==> src/rtl/alu_sequencer.sv <==
// alu_sequencer: register file plus a 3-cycle IDLE/EXEC/DONE sequencer that
// feeds registered operands to an external combinational ALU and writes the
// result back to the destination register.
//
//   state | meaning
//   ------+---------------------------------------------------------------
//   IDLE  | ready for an instruction; side load port active
//   EXEC  | latched operands presented to the ALU; writeback at exit edge
//   DONE  | done pulse for the retired instruction; returns to IDLE
module alu_sequencer #(
  parameter int NREGS = 8,
  parameter int W     = 8
) (
  input  logic                     clk,
  input  logic                     rst_n,
  input  logic [15:0]              instr,
  input  logic                     instr_valid,
  output logic                     instr_ready,
  input  logic                     ld_en,
  input  logic [$clog2(NREGS)-1:0] ld_addr,
  input  logic [W-1:0]             ld_data,
  output logic [W-1:0]             alu_a,
  output logic [W-1:0]             alu_b,
  output logic [3:0]               alu_op,
  input  logic [W-1:0]             alu_result,
  output logic                     done,
  output logic                     illegal,
  output logic [W-1:0]             wb_data,
  input  logic [$clog2(NREGS)-1:0] dbg_addr,
  output logic [W-1:0]             dbg_data
);

  localparam int AW = $clog2(NREGS);

  typedef enum logic [1:0] {
    S_IDLE = 2'd0,
    S_EXEC = 2'd1,
    S_DONE = 2'd2
  } state_t;

  state_t        state, next_state;
  logic [W-1:0]  regs [NREGS];
  logic [AW-1:0] rd_q;
  logic          illegal_q;
  logic          accept;

  logic [3:0]    f_op;
  logic [AW-1:0] f_rd, f_rs1, f_rs2;
  logic          unused_reserved;

  assign f_op  = instr[3:0];
  assign f_rd  = instr[6:4];
  assign f_rs1 = instr[9:7];
  assign f_rs2 = instr[12:10];
  // Reserved bits are deliberately ignored.
  assign unused_reserved = ^instr[15:13];

  assign accept = instr_valid & instr_ready;

  // R0 is hardwired to zero on every read path.
  assign dbg_data = (dbg_addr == '0) ? '0 : regs[dbg_addr];

  // State register.
  always_ff @(posedge clk or negedge rst_n) begin
    if (!rst_n) state <= S_IDLE;
    else        state <= next_state;
  end

  // Next-state and handshake/status outputs.
  always_comb begin
    next_state  = state;
    instr_ready = 1'b0;
    done        = 1'b0;
    illegal     = 1'b0;
    case (state)
      S_IDLE: begin
        instr_ready = 1'b1;
        if (instr_valid) next_state = S_EXEC;
      end
      S_EXEC: next_state = S_DONE;
      S_DONE: begin
        done       = 1'b1;
        illegal    = illegal_q;
        next_state = S_IDLE;
      end
      default: next_state = S_IDLE;
    endcase
  end

  // Operand/opcode capture on accept; reads use pre-edge register contents,
  // so a same-cycle load is not seen by the accepted instruction.
  always_ff @(posedge clk or negedge rst_n) begin
    if (!rst_n) begin
      alu_a     <= '0;
      alu_b     <= '0;
      alu_op    <= '0;
      rd_q      <= '0;
      illegal_q <= 1'b0;
    end else if (accept) begin
      alu_a     <= (f_rs1 == '0) ? '0 : regs[f_rs1];
      alu_b     <= (f_rs2 == '0) ? '0 : regs[f_rs2];
      alu_op    <= f_op;
      rd_q      <= f_rd;
      illegal_q <= (f_op > 4'd4);
    end
  end

  // Capture of the ALU result at the end of EXEC, including discarded ones.
  always_ff @(posedge clk or negedge rst_n) begin
    if (!rst_n)                wb_data <= '0;
    else if (state == S_EXEC)  wb_data <= alu_result;
  end

  // Register file: side loads only in IDLE, writeback only leaving EXEC.
  // The two never coincide since they are gated by different states.
  always_ff @(posedge clk or negedge rst_n) begin
    if (!rst_n) begin
      for (int i = 0; i < NREGS; i++) regs[i] <= '0;
    end else if (state == S_IDLE && ld_en && ld_addr != '0) begin
      regs[ld_addr] <= ld_data;
    end else if (state == S_EXEC && !illegal_q && rd_q != '0) begin
      regs[rd_q] <= alu_result;
    end
  end

endmodule

==> config.mk <==
export PLATFORM = asap7
export DESIGN_NAME = alu_sequencer
export DESIGN_NICKNAME = d
export VERILOG_FILES = /design/src/rtl/alu_sequencer.sv
export SDC_FILE = /design/constraint.sdc
export NUM_CORES = 1
export LEC_CHECK = 0
export ABC_AREA = 1
export BUFFER_PORTS_ARGS = -buffer_cell BUFx2_ASAP7_75t_R
export CAP_MARGIN = 20
export CORE_UTILIZATION = 40
export CORNER = BC
export DETAILED_ROUTE_END_ITERATION = 12
export GPL_ROUTABILITY_DRIVEN = 0
export SLEW_MARGIN = 10
export SYNTH_ARGS = -nofsm -noshare
export SYNTH_HDL_FRONTEND = slang
export SYNTH_SLANG_ARGS = --single-unit
==> constraint.sdc <==
# times in ps, capacitances in fF
create_clock -name clk -period 180 [get_ports clk]
set_input_delay 27 -clock clk [delete_from_list [all_inputs] [get_ports clk]]
set_output_delay 27 -clock clk [all_outputs]
set_load 10 [all_outputs]
After elaboration in Yosys (flattened, before gate mapping)
Cells that the tools add are included.

Reductions and logical operators: 14. $add $sub $neg: 0. Mux-type cells: 25. Equality and inequality tests: 3. Magnitude comparators: 8. $mul: 0. Bitwise logic cells: 6. Divide/modulo/power cells: 0. Shifts and indexed selects: 0.

Operator list (number): $bwmux W64 (2); $mux W64 (2); $mux W8 (11); $bmux W8 S3 (3); $demux W8 S3 (2); $ge A4 B4 Y1 const B (5); $not A3 Y4 (5); $logic_not A3 Y1 (3); $lt A4 B1 Y1 const B (2); $logic_and A1 B1 Y1 (6); $reduce_bool A3 Y1 (2); $gt A4 B3 Y1 const B (1); $pmux W2 S2 (1); $mux W1 (3); $eq A2 B1 Y1 const B (1); $eq A2 B2 Y1 const B (1); $logic_not A2 Y1 (1); $mux W2 (1); $ne A2 B2 Y1 const B (1); $reduce_bool A2 Y1 (1); $and A1 B1 Y1 (1); $logic_not A1 Y1 (1).

Input bits: 42. Output and inout bits: 39. Flip-flop bits (word level): 98. Memories: 0. Memory bits (read-only): 0. Bits in writable memories: 0. Bits in latches: 0. Logic and storage cells: 71.

Logic depth before layout (Yosys ltp)
Gate-level depths: netlist of run 1.

Depth in word-level cells: 8. Mapped depth: 10. Mapped depth without buffers: 8.

Least setup slack after synthesis of run 1
Ideal clock, no wire load.

Kind: register to register. From: register state[0]. To: register regs[0] (netlist name). Arrival: 185.3 ps. Slack: -21.0 ps. Library setup time: 15.6 ps. Required time: 164.4 ps. Period minus slack after synthesis: 201.0 ps. Path buffers: 2. Cell stages (with the launch flop): 8. Path through: DFFASRHQNx1 -> BUFx6f -> NAND3x2 -> NOR2x2 -> BUFx12f -> NOR2x2 -> OAI21x1 -> OAI21x1.

Longest elaborated chain between the ends: 4. Elaborated cells on any way between the ends: 8. Classes of those cells: eq/ne: 1; mux: 1; reduce/logical: 6.

RTL lines: start: declaration (line 41) `state_t state, next_state;`; start signal: assignment (line 66) `else state <= next_state;`; $eq A2 B1 Y1 or $logic_not A2 Y1 (tied branches) (line 121, 119); $logic_and A1 B1 Y1, on equally long branches (2 in series) (line 121, 119); $reduce_bool A2 Y1 (no source line) or $mux W64 (tied branches); end signal: indexed assignment (line 120) `regs[ld_addr] <= ld_data;`; end signal: indexed assignment (line 122) `regs[rd_q] <= alu_result;`; end: declaration (line 42) `logic [W-1:0] regs [NREGS];`.

Parallel ways exist; a longest one is shown, timed or not. A chain may end at the register's enable or synchronous reset.

Worst setup path after layout of run 1
From: register regs[41] (netlist name). To: output dbg_data[1].

Longest elaborated chain between the ends: 4.

RTL lines: $bmux W8 S3 (line 61) `assign dbg_data = (dbg_addr == '0) ? '0 : regs[dbg_addr];`; $mux W8 (not written as such) (2 in series) (line 61); $mux W8 (line 61); end: declaration (line 30) `output logic [W-1:0] dbg_data`.

Every way passes these cells. The select of a mux whose other input is x is not followed.

==> results of run 1 <==
stage by stage:
| step | instance area (um2) | setup TNS [ps] |
|---|---|---|
| after floorplan | 123 | -778 |
| after global placement | 140 | -725 |
| after detailed placement | 140 | -816 |
| after CTS | 148 | -1733 |
| after global routing | 150 | -2425 |
| final | 150 | -1857 |
power by group:
| part | leakage [nW] | total [mW] | switching, mW | internal [mW] |
|---|---|---|---|---|
| clock | 1.29 | 0.472 | 0.301 | 0.171 |
| sequential | 10.1 | 1.22 | 0.152 | 1.07 |
| combinational | 73.7 | 2.92 | 1.70 | 1.22 |
area by class of cell:
cell class | count | area, um2 | share of cell area (%)
multi-input cells | 682 | 73.1 | 48.6
flip-flops and latches | 90 | 34.1 | 22.7
repair buffers | 285 | 27.9 | 18.5
inverters | 124 | 5.74 | 3.82
tie cells | 90 | 3.94 | 2.62
well taps | 126 | 3.67 | 2.44
clock buffers | 10 | 1.09 | 0.727
clock inverters | 6 | 0.787 | 0.524
layout by cell type, fill, tap and decap left out, types with 3 or more instances in the layout:
cell type and instances:
AND3x1 20, INVx2 5, AOI22x1 8, AND2x2 10
NOR3x1 5, NOR2x1 120, TIEHIx1 90, AOI21x1 58
BUFx4 9, OA21x2 64, INVx4 4, OAI21x1 109
INVx5 4, BUFx3 141, NAND2x1 108, NAND3x1 20
AOI211x1 9, NAND2x2 21, DFFASRHQNx1 90, INVx3 3
AND4x1 18, BUFx2 83, BUFx12f 5, INVx1 113
AO21x1 88, NOR2x2 8, NAND3x2 11, BUFx6f 56
sequential cells by signal (all words and copies together), names as in the netlist:
name       count
illegal_q      1
rd_q           3
state          2
wb_data        8
alu_b          8
alu_a          8
alu_op         4
regs          56
metal layers:
metal  vias to the layer above  part of all wire [%]
M1                        3689                     -
M2                        5147                    40
M3                         565                    49
M4                          41                   9.8
M5                           0                   1.5
M6                           0                     0
M7                           -                     0
critical path, cell delays in order, from the launching register on:
cell and delay [ps]:
DFFASRHQNx1 46, INVx1 11, OA21x2 18, OA21x2 17, OAI21x1 8, NAND2x1 16, BUFx6f 19
cell families (layout without fill, tap and decap cells):
logic type | after synthesis | in the layout | synth area share [%]
AO/OA/AOI/OAI | 337 | 337 | 31.2
buffers and inverters | 196 | 425 | 10.3
flip-flops | 90 | 90 | 29.1
other | 1 | 90 | 0.0373
AND/OR/NAND/NOR | 345 | 345 | 29.4
worst paths after layout:
kind,to,slack [ps],cells after the start
max,dbg_data[1],-36,6
min,regs[5]$_DFFE_PN0P_,0.7,3
max reg2reg,regs[29]$_DFFE_PN0P_,-31,11
min reg2reg,alu_b[1]$_DFFE_PN0P_,47,2
max in group asynchronous,wb_data[0]$_DFFE_PN0P_,148,3
min in group asynchronous,regs[39]$_DFFE_PN0P_,5,3
timing repair:
action                                  4_1_cts  5_1_grt
endpoints found under the hold margin        28        0
setup buffers                                29       20
hold buffers                                 17        0
gates resized for setup                      60       14
gates cloned                                  1        0
pin swaps                                    24       25
endpoints found under the setup margin       83       84
==> summary.md, run 1 <==
| Metric | Value |
|---|---|
| WL final | `3.11 mm` |
| Yosys cell types | `31` |
| Synth Area per Inst | `0.121 um2` |
| Total chip power | `4.61 mW` |
| Clock transition at path regs | `26 ps` |
| Post-DRT Antenna Nets | `0` |
| Worst-Skew Late Latency | `52 ps` |
| Min-delay worst type | `primary input to flop` |
| P per Cell Area | `30700 nW/um2` |
| Critical path endpoint category | `primary output` |
| Final Skew | `4.97 ps` |
| Top-count cell post-synth | `NOR2x1` |
| First-pass GRT wire length | `4.75 mm` |
| DIE WIDTH | `19.1 um` |
| Setup slack after layout | `-36.1 ps` |
| Largest area contributor in the netlist | `DFFASRHQNx1` |
| Critical path startpoint | `regs[41]$_DFFE_PN0P_` |
| Critical Path AT | `189 ps` |
| M4 Use GR | `2.23%` |
| Diodes inserted | `0` |
| Port buffer count | `77` |
| Vias in the first global route | `8494` |
| Hold_sp | `alu_result[5]` |
| Root Driver | `BUFx4` |
| Fillers | `1604` |
| Fin cells | `1413` |
| Failing checks | `negative setup slack` |
| Max Clock Freq | `4630 MHz` |
| Row count | `63` |
| Ports | `81` |
| Area fraction of the dominant cell type after synthesis | `29.1%` |
| DRC Markers | `0` |
| Warnings, synthesis | `1` |
| Leakage power | `85.1 nW` |
| Worst-Margin Slew | `64.2 ps` |
| M3 GRT Util | `21.2%` |
| Pin count of the biggest net entering global routing | `37` |
| Drt pass-1 iters | `4` |
| R2R Path Start | `state[0]$_DFFE_PN0P_` |
| TritonCTS Buffers | `9` |
| Post-DP HPWL | `2.52 mm` |
| Hold_ws | `0.739 ps` |
| Hold Violations, Final | `0` |
| Ratio of cells with drive above 1 in the final layout | `33.3%` |
| GR Util All Layers | `10.5%` |
| Worst EP required | `153 ps` |
| Vias | `9442` |
| Synth top cells by count | `NOR2x1, INVx1, NAND2x1` |
| Final cycle utilization of the critical path | `120%` |
| Maximum Capacitance Violations | `0` |
| Initial Util | `40.4%` |
| Layout Nets | `1324` |
| Seq/Total Area, Yosys | `29.1%` |
| Area delta synth->final | `28.1%` |
| Slew Viols, Final | `0` |
| M2 Use GR | `26.3%` |
| Clk buf depth | `2` |
| Outcome | `finished, violations left` |
| M2 wire length | `1.24 mm` |
| Die ar. | `366 um2` |
| Pre-CTS setup slack | `-17.0 ps` |
| Most used routing layer in global routing | `M2` |
| Kind of critical path | `flop to primary output` |
| Vias per cell | `6.68` |
| Iteration-0 DRC Markers | `160` |
| M4 wire len | `306 um` |
| Share of synthesized registers carrying an async set or reset | `100%` |
| RSZ-0062 raised after global routing | `yes` |
| # clock sinks | `90` |
| Post-synth top flop | `DFFASRHQNx1` |
| Relative slew slack | `79.9%` |
| Core area | `290 um2` |
| CTS H-tree lvls | `3` |
| Syn Inst Count | `969` |
| Final core occ | `51.8%` |
| Final Setup Violations | `87` |
| Die height | `19.1 um` |
| Routed wire per std cell | `2.20 um` |
| Critical Path Fanout Max | `2` |
| Tmin final | `216 ps` |
| Synthesized area | `117 um2` |
| Maximum VDD drop | `0.00735 V` |
| CTS tree | `built` |
| Total gr overflow | `0` |
| Dominant cells by area after synthesis | `DFFASRHQNx1, OAI21x1, NOR2x1` |
| Yosys reg bits | `90` |
| WL M3 | `1.51 mm` |
| Startpoint types | `flop` |
| Placed Cells | `1333` |
Note: power is estimated with default switching activity, not from simulation.
==> run 2: changes to the inputs <==
--- a/config.mk
+++ b/config.mk
@@ -5,9 +5,10 @@
 export SDC_FILE = /design/constraint.sdc
 export NUM_CORES = 1
 export LEC_CHECK = 0
-export ABC_AREA = 1
+export ABC_AREA = 0
 export BUFFER_PORTS_ARGS = -buffer_cell BUFx2_ASAP7_75t_R
 export CAP_MARGIN = 20
+export CORE_MARGIN = 1.2
 export CORE_UTILIZATION = 40
 export CORNER = BC
 export DETAILED_ROUTE_END_ITERATION = 12
==> run 2 against run 1 <==
Compared with the run above: the flow still finishes with violations (negative setup slack); non-clock buffer count is 87 lower; flip-flop and latch count did not move; worst hold slack improved by 0.78 ps; count of clock-buffer cells in the layout is 2 higher; via count is 13% lower; critical path type unchanged; critical endpoint is now dbg_data[7]; largest cell class unchanged.
==> summary.md, run 2 <==
| Metric | Value |
|---|---|
| Outcome | `finished, violations left` |
| Failing checks | `negative setup slack` |
| Tmin final | `210 ps` |
| Layout Nets | `1001` |
| CP top delay family | `flip-flops` |
| GR Util All Layers | `10.1%` |
| Worst-Margin Slew | `109 ps` |
| Syn Inst Count | `721` |
| Most used routing layer in global routing | `M2` |
| R2R Path End | `regs[24]$_DFFE_PN0P_` |
| Most common cell after layout, fill and taps aside | `BUFx2` |
| Area delta synth->final | `25.8%` |
| WL final | `2.69 mm` |
| Hold_ws | `1.52 ps` |
| Slew Viols, Final | `0` |
| Vias in the first global route | `7007` |
| Cell area after layout | `118 um2` |
| Initial Util | `40.7%` |
| Placed Area | `110 um2` |
| Maximum VDD drop | `0.0107 V` |
| Final cycle utilization of the critical path | `117%` |
| Fillers | `1226` |
| Largest reg by FF count | `regs` |
| Critical Path AT | `183 ps` |
| Core area | `230 um2` |
| Leakage power | `63.7 nW` |
| Min-delay worst type | `primary input to asynchronous set/reset pin` |
| Relative slew slack | `66.1%` |
| Root Driver | `BUFx4` |
| CTS tree | `built` |
| Vias per cell | `7.66` |
| Setup slack after layout | `-29.9 ps` |
| Total gr overflow | `0` |
| Synth top cells by count | `INVx1, DFFASRHQNx1, AO32x1` |
| Row count | `56` |
| Iteration-0 DRC Markers | `260` |
| Kind of critical path | `flop to primary output` |
| Worst EP required | `153 ps` |
| M3 GRT Util | `19.1%` |
| Critical path endpoint category | `primary output` |
| Cell Int Power | `2.25 mW` |
| Top-count cell post-synth | `INVx1` |
| Share of synthesized registers carrying an async set or reset | `100%` |
| Ports | `81` |
| Die ar. | `314 um2` |
| Slowest cell delay on critical path | `48 ps` |
| Hold Violations, Final | `0` |
| Clk buf depth | `2` |
| Slowest-stage cell, CP | `DFFASRHQNx1` |
| Yosys cell types | `32` |
| Sw Ratio | `42.4%` |
| RSZ-0062 raised after global routing | `yes` |
| Dominant cells by area after synthesis | `DFFASRHQNx1, AO32x1, AO22x1` |
| Warnings, synthesis | `1` |
| Final Setup Violations | `61` |
| Critical Path Fanout Max | `2` |
| Post-DP HPWL | `1.95 mm` |
| P per Cell Area | `33000 nW/um2` |
| Max Clock Freq | `4760 MHz` |
| Most frequent cells in the layout | `BUFx2, INVx1, DFFASRHQNx1, TIEHIx1, AO32x1` |
| Final Skew | `4.07 ps` |
| CP Cell Sequence | `AND2x2 > AO21x1 > OAI21x1 > OA21x2 > BUFx6f` |
| Post-synth top flop | `DFFASRHQNx1` |
| Synthesized area | `93.8 um2` |
| M2 Use GR | `25.6%` |
| Routed wire per std cell | `2.50 um` |
| Startpoint types | `flop` |
| P_sw | `1.65 mW` |
| DIE WIDTH | `17.7 um` |
| First-pass GRT wire length | `4.02 mm` |
| M4 Use GR | `2.56%` |
| Port buffer count | `77` |
| Maximum Capacitance Violations | `0` |
| Post-DRT Antenna Nets | `0` |
| Sequential share of power | `31.9%` |
| Clock transition at path regs | `21 ps` |
| Logic pwr share | `56.5%` |
| FF-to-FF setup slack | `-21 ps` |
| Seq/Total Area, Yosys | `36.4%` |
| Pre-CTS setup slack | `-6.87 ps` |
| CTS H-tree lvls | `3` |
| Pin count of the biggest net entering global routing | `44` |
| Clk pwr share | `11.6%` |
| Die height | `17.7 um` |
| DRC Markers | `0` |
| Total chip power | `3.90 mW` |
| Number of flip-flops under the largest register name | `56` |
| Vias | `8242` |
| Drt pass-1 iters | `4` |
| Final core occ | `51.3%` |
| # clock sinks | `90` |
| Diodes inserted | `0` |
| R2R depth | `7` |
| Ratio of cells with drive above 1 in the final layout | `36.7%` |
| R2R Path Start | `state[1]$_DFFE_PN0P_` |
| Yosys reg bits | `90` |
| Buf+Inv Stages, Crit Path | `1` |
| Synth Area per Inst | `0.130 um2` |
| Largest area contributor in the netlist | `DFFASRHQNx1` |
| Worst-Skew Late Latency | `50 ps` |
| Area fraction of the dominant cell type after synthesis | `36.4%` |
| TritonCTS Buffers | `9` |
-- run 2: cell types whose count changed after synthesis, sizes merged, moves of 20 or more --
cell / before / now
AND2: 10 / 39
AO21: 88 / 48
AO22: 0 / 36
AO221: 1 / 40
AO32: 0 / 64
AOI21: 58 / 8
INV: 124 / 98
NAND2: 129 / 50
NAND3: 31 / 3
NOR2: 128 / 53
OA21: 64 / 10
OA211: 0 / 40
OAI21: 109 / 8
OR3: 1 / 21
-- run 2: stage by stage --
| stage | instances | setup TNS [ps] |
|---|---|---|
| after global placement | 1013 | -187 |
| after floorplan | 810 | -553 |
| after global routing | 1076 | -1223 |
| final | 1076 | -976 |
| after CTS | 1072 | -737 |
| after detailed placement | 1013 | -243 |
-- run 2: cell type report --
class / count / area (um2) / area share [%]
multi-input cells: 472 / 51.8 / 43.9
flip-flops and latches: 90 / 34.1 / 28.9
repair buffers: 198 / 18.9 / 16.0
inverters: 98 / 4.40 / 3.73
tie cells: 90 / 3.94 / 3.34
well taps: 112 / 3.27 / 2.77
clock buffers: 12 / 1.30 / 1.10
clock inverters: 4 / 0.306 / 0.259
-- run 2: how the worst max path moves through the flow --
stage                    startpoint  slack (ps)  cells past startpoint                    to
2_1_floorplan  state[0]$_DFFE_PN0P_         -19                      7  regs[22]$_DFFE_PN0P_
4_1_cts        regs[22]$_DFFE_PN0P_         -29                      5           dbg_data[6]
3_3_place_gp            dbg_addr[0]          -7                      6           dbg_data[5]
3_5_place_dp            dbg_addr[0]          -7                      6           dbg_data[5]
5_1_grt        regs[22]$_DFFE_PN0P_         -35                      5           dbg_data[6]
6_report       regs[23]$_DFFE_PN0P_         -30                      5           dbg_data[7]
-- run 2: worst min-delay path: stages --
cell    delay, ps
BUFx2          10
BUFx2          16
BUFx6f         19
-- run 2: power by group through the flow --
stage | clock network (mW) | registers, mW | logic [mW]
global placement | 0 | 1.26 | 2.01
detailed placement | 0 | 1.26 | 2.02
floorplan | 0 | 1.30 | 1.49
global route | 0.477 | 1.26 | 2.29
finish | 0.453 | 1.24 | 2.20
CTS | 0.456 | 1.24 | 2.14
-- run 2: per-layer routing --
layer | wire length, um | share of wire (%)
M2 | 1080 | 40
M3 | 1240 | 46
M4 | 320 | 12
M5 | 54 | 2.0
M6 | 0 | 0
M7 | 0 | 0
-- run 2: logic make-up (layout without fill, tap and decap cells) --
| group | Yosys count | in the layout | synth area share [%] |
|---|---|---|---|
| compound gates | 268 | 268 | 34.4 |
| simple gates | 204 | 204 | 19.6 |
| buf+inv | 158 | 312 | 9.61 |
| flops | 90 | 90 | 36.4 |
| other cells | 1 | 90 | 0.0466 |
-- run 2: timing repair --
action                                  CTS  global route
resized for setup                        72            32
pin swaps                                59            26
hold buffers                             25             0
endpoints found under the setup margin   59            91
setup buffers                            10             2
gates cloned                              8             2
endpoints found under the hold margin    40             0
==> run 3: changes to the inputs <==
--- a/config.mk
+++ b/config.mk
@@ -6,10 +6,10 @@
 export NUM_CORES = 1
 export LEC_CHECK = 0
 export ABC_AREA = 0
-export BUFFER_PORTS_ARGS = -buffer_cell BUFx2_ASAP7_75t_R
+export BUFFER_PORTS_ARGS = -buffer_cell BUFx3_ASAP7_75t_R
 export CAP_MARGIN = 20
 export CORE_MARGIN = 1.2
-export CORE_UTILIZATION = 40
+export CORE_UTILIZATION = 37
 export CORNER = BC
 export DETAILED_ROUTE_END_ITERATION = 12
 export GPL_ROUTABILITY_DRIVEN = 0
==> run 3 against run 2 <==
Compared with the run above: the run still ends with negative setup slack unresolved; sequential share of layout area fell by 0.20 points; final cell count about the same; utilization is 3.5 points lower; first-iteration DRC count is 18% higher; setup slack worse by 0.68 ps; combinational power hardly changed; critical path depth stayed put; critical endpoint is now dbg_data[1].
==> summary.md, run 3 (synthesis results as in run 2) <==
| Metric | Value |
|---|---|
| Outcome | `finished, violations left` |
| Failing checks | `negative setup slack` |
| WL final | `2.73 mm` |
| Post-DP HPWL | `2.00 mm` |
| Tmin final | `211 ps` |
| Drt pass-1 iters | `4` |
| Critical Path AT | `184 ps` |
| Hold Violations, Final | `0` |
| Root Driver | `BUFx4` |
| Pre-CTS setup slack | `-8.53 ps` |
| Final core occ | `47.8%` |
| Most common cell after layout, fill and taps aside | `BUFx3` |
| Diodes inserted | `0` |
| Final Skew | `3.79 ps` |
| Routed wire per std cell | `2.53 um` |
| CTS H-tree lvls | `3` |
| Number of flip-flops under the largest register name | `56` |
| Cell area after layout | `119 um2` |
| Max Clock Freq | `4750 MHz` |
| Maximum Capacitance Violations | `0` |
| Row count | `58` |
| Slew Viols, Final | `0` |
| Min-delay worst type | `primary input to flop` |
| Core area | `249 um2` |
| Kind of critical path | `flop to primary output` |
| Layout Nets | `998` |
| Total gr overflow | `0` |
| Relative slew slack | `70.0%` |
| Most frequent cells in the layout | `BUFx3, DFFASRHQNx1, TIEHIx1, INVx1, AO32x1` |
| Ratio of cells with drive above 1 in the final layout | `36.8%` |
| First-pass GRT wire length | `4.01 mm` |
| Worst-Skew Late Latency | `50 ps` |
| Vias | `8262` |
| DIE WIDTH | `18.3 um` |
| Worst EP required | `153 ps` |
| DRC Markers | `0` |
| Vias per cell | `7.67` |
| P per Cell Area | `33700 nW/um2` |
| GR Util All Layers | `9.51%` |
| Die ar. | `336 um2` |
| # clock sinks | `90` |
| Placed Area | `111 um2` |
| Fillers | `1315` |
| Pin count of the biggest net entering global routing | `36` |
| Largest reg by FF count | `regs` |
| CTS tree | `built` |
| TritonCTS Buffers | `9` |
| RSZ-0062 raised after global routing | `yes` |
| Iteration-0 DRC Markers | `308` |
| Initial Util | `37.7%` |
| Clock transition at path regs | `22 ps` |
| Maximum VDD drop | `0.0114 V` |
| Final cycle utilization of the critical path | `117%` |
| Critical path startpoint | `regs[49]$_DFFE_PN0P_` |
| Clk buf depth | `2` |
| Setup slack after layout | `-30.6 ps` |
| Vias in the first global route | `7029` |
| Post-DRT Antenna Nets | `0` |
| Critical Path Fanout Max | `2` |
| Die height | `18.3 um` |
| R2R Path Start | `state[0]$_DFFE_PN0P_` |
| Startpoint types | `flop` |
| Hold_ws | `7.48 ps` |
| Port buffer count | `77` |
| Leakage power | `64.9 nW` |
| Critical path endpoint category | `primary output` |
| Final Setup Violations | `67` |
| Total chip power | `4.00 mW` |
| Hold_sp | `alu_result[0]` |
| Area delta synth->final | `26.7%` |
| Worst-Margin Slew | `96.1 ps` |
| Ports | `81` |
==> run 3: timing repair <==
item	in CTS	in global routing
endpoints found under the setup margin	67	81
pin swaps	58	13
resized for setup	52	27
gates cloned	5	1
hold endpoints to repair	47	0
setup buffers	10	2
hold buffers	26	0
==> run 3: path summary, 6_finish.rpt <==
path / endpoint / slack [ps] / depth (start not counted)
min reg2reg: alu_b[2]$_DFFE_PN0P_ / 47 / 2
max: dbg_data[1] / -31 / 5
min: wb_data[0]$_DFFE_PN0P_ / 7 / 3
max reg2reg: regs[25]$_DFFE_PN0P_ / -18 / 7
max in group asynchronous: regs[17]$_DFFE_PN0P_ / 125 / 4
min in group asynchronous: regs[43]$_DFFE_PN0P_ / 11 / 4
==> run 3: final cells by class <==
cell class                      count  area, um2  share of cell area, %
Tap cell                          116       3.38                   2.85
Clock buffer                       12       1.56                   1.31
Clock inverter                      4      0.365                  0.307
Multi-Input combinational cell    472       51.7                   43.5
Timing Repair Buffer              195       19.3                   16.3
Sequential cell                    90       34.1                   28.7
Inverter                           98       4.42                   3.72
Tie cell                           90       3.94                   3.31
==> run 3: critical path, cell delays in order (launching register included) <==
cell	delay, ps
DFFASRHQNx1	47
NOR2x1	11
AO21x1	17
AO221x1	24
OA21x2	17
BUFx6f	16
==> run 3: power by group <==
group | total [mW] | internal, mW | switching (mW)
clock | 0.519 | 0.235 | 0.284
combinational | 2.23 | 1.01 | 1.22
sequential | 1.25 | 1.08 | 0.168
total | 4.00 | 2.33 | 1.67
==> run 3: through the flow <==
stage | TNS [ps] | cells
6_report | -982 | 1077
5_1_grt | -1244 | 1077
4_1_cts | -791 | 1074
3_5_place_dp | -258 | 1017
3_3_place_gp | -176 | 1017
2_1_floorplan | -553 | 810
==> run 3: per-layer routing <==
| layer | vias up | share of wire [%] | global-route usage (%) | wire, um |
|---|---|---|---|---|
| M7 | - | 0 | 0 | 0 |
| M2 | 4552 | 40 | 24.1 | 1080 |
| M6 | 0 | 0 | 0 | 0 |
| M5 | 0 | 1.4 | 1.53 | 39 |
| M4 | 43 | 12 | 2.54 | 333 |
| M3 | 647 | 47 | 18.3 | 1270 |
| M1 | 3020 | - | - | - |
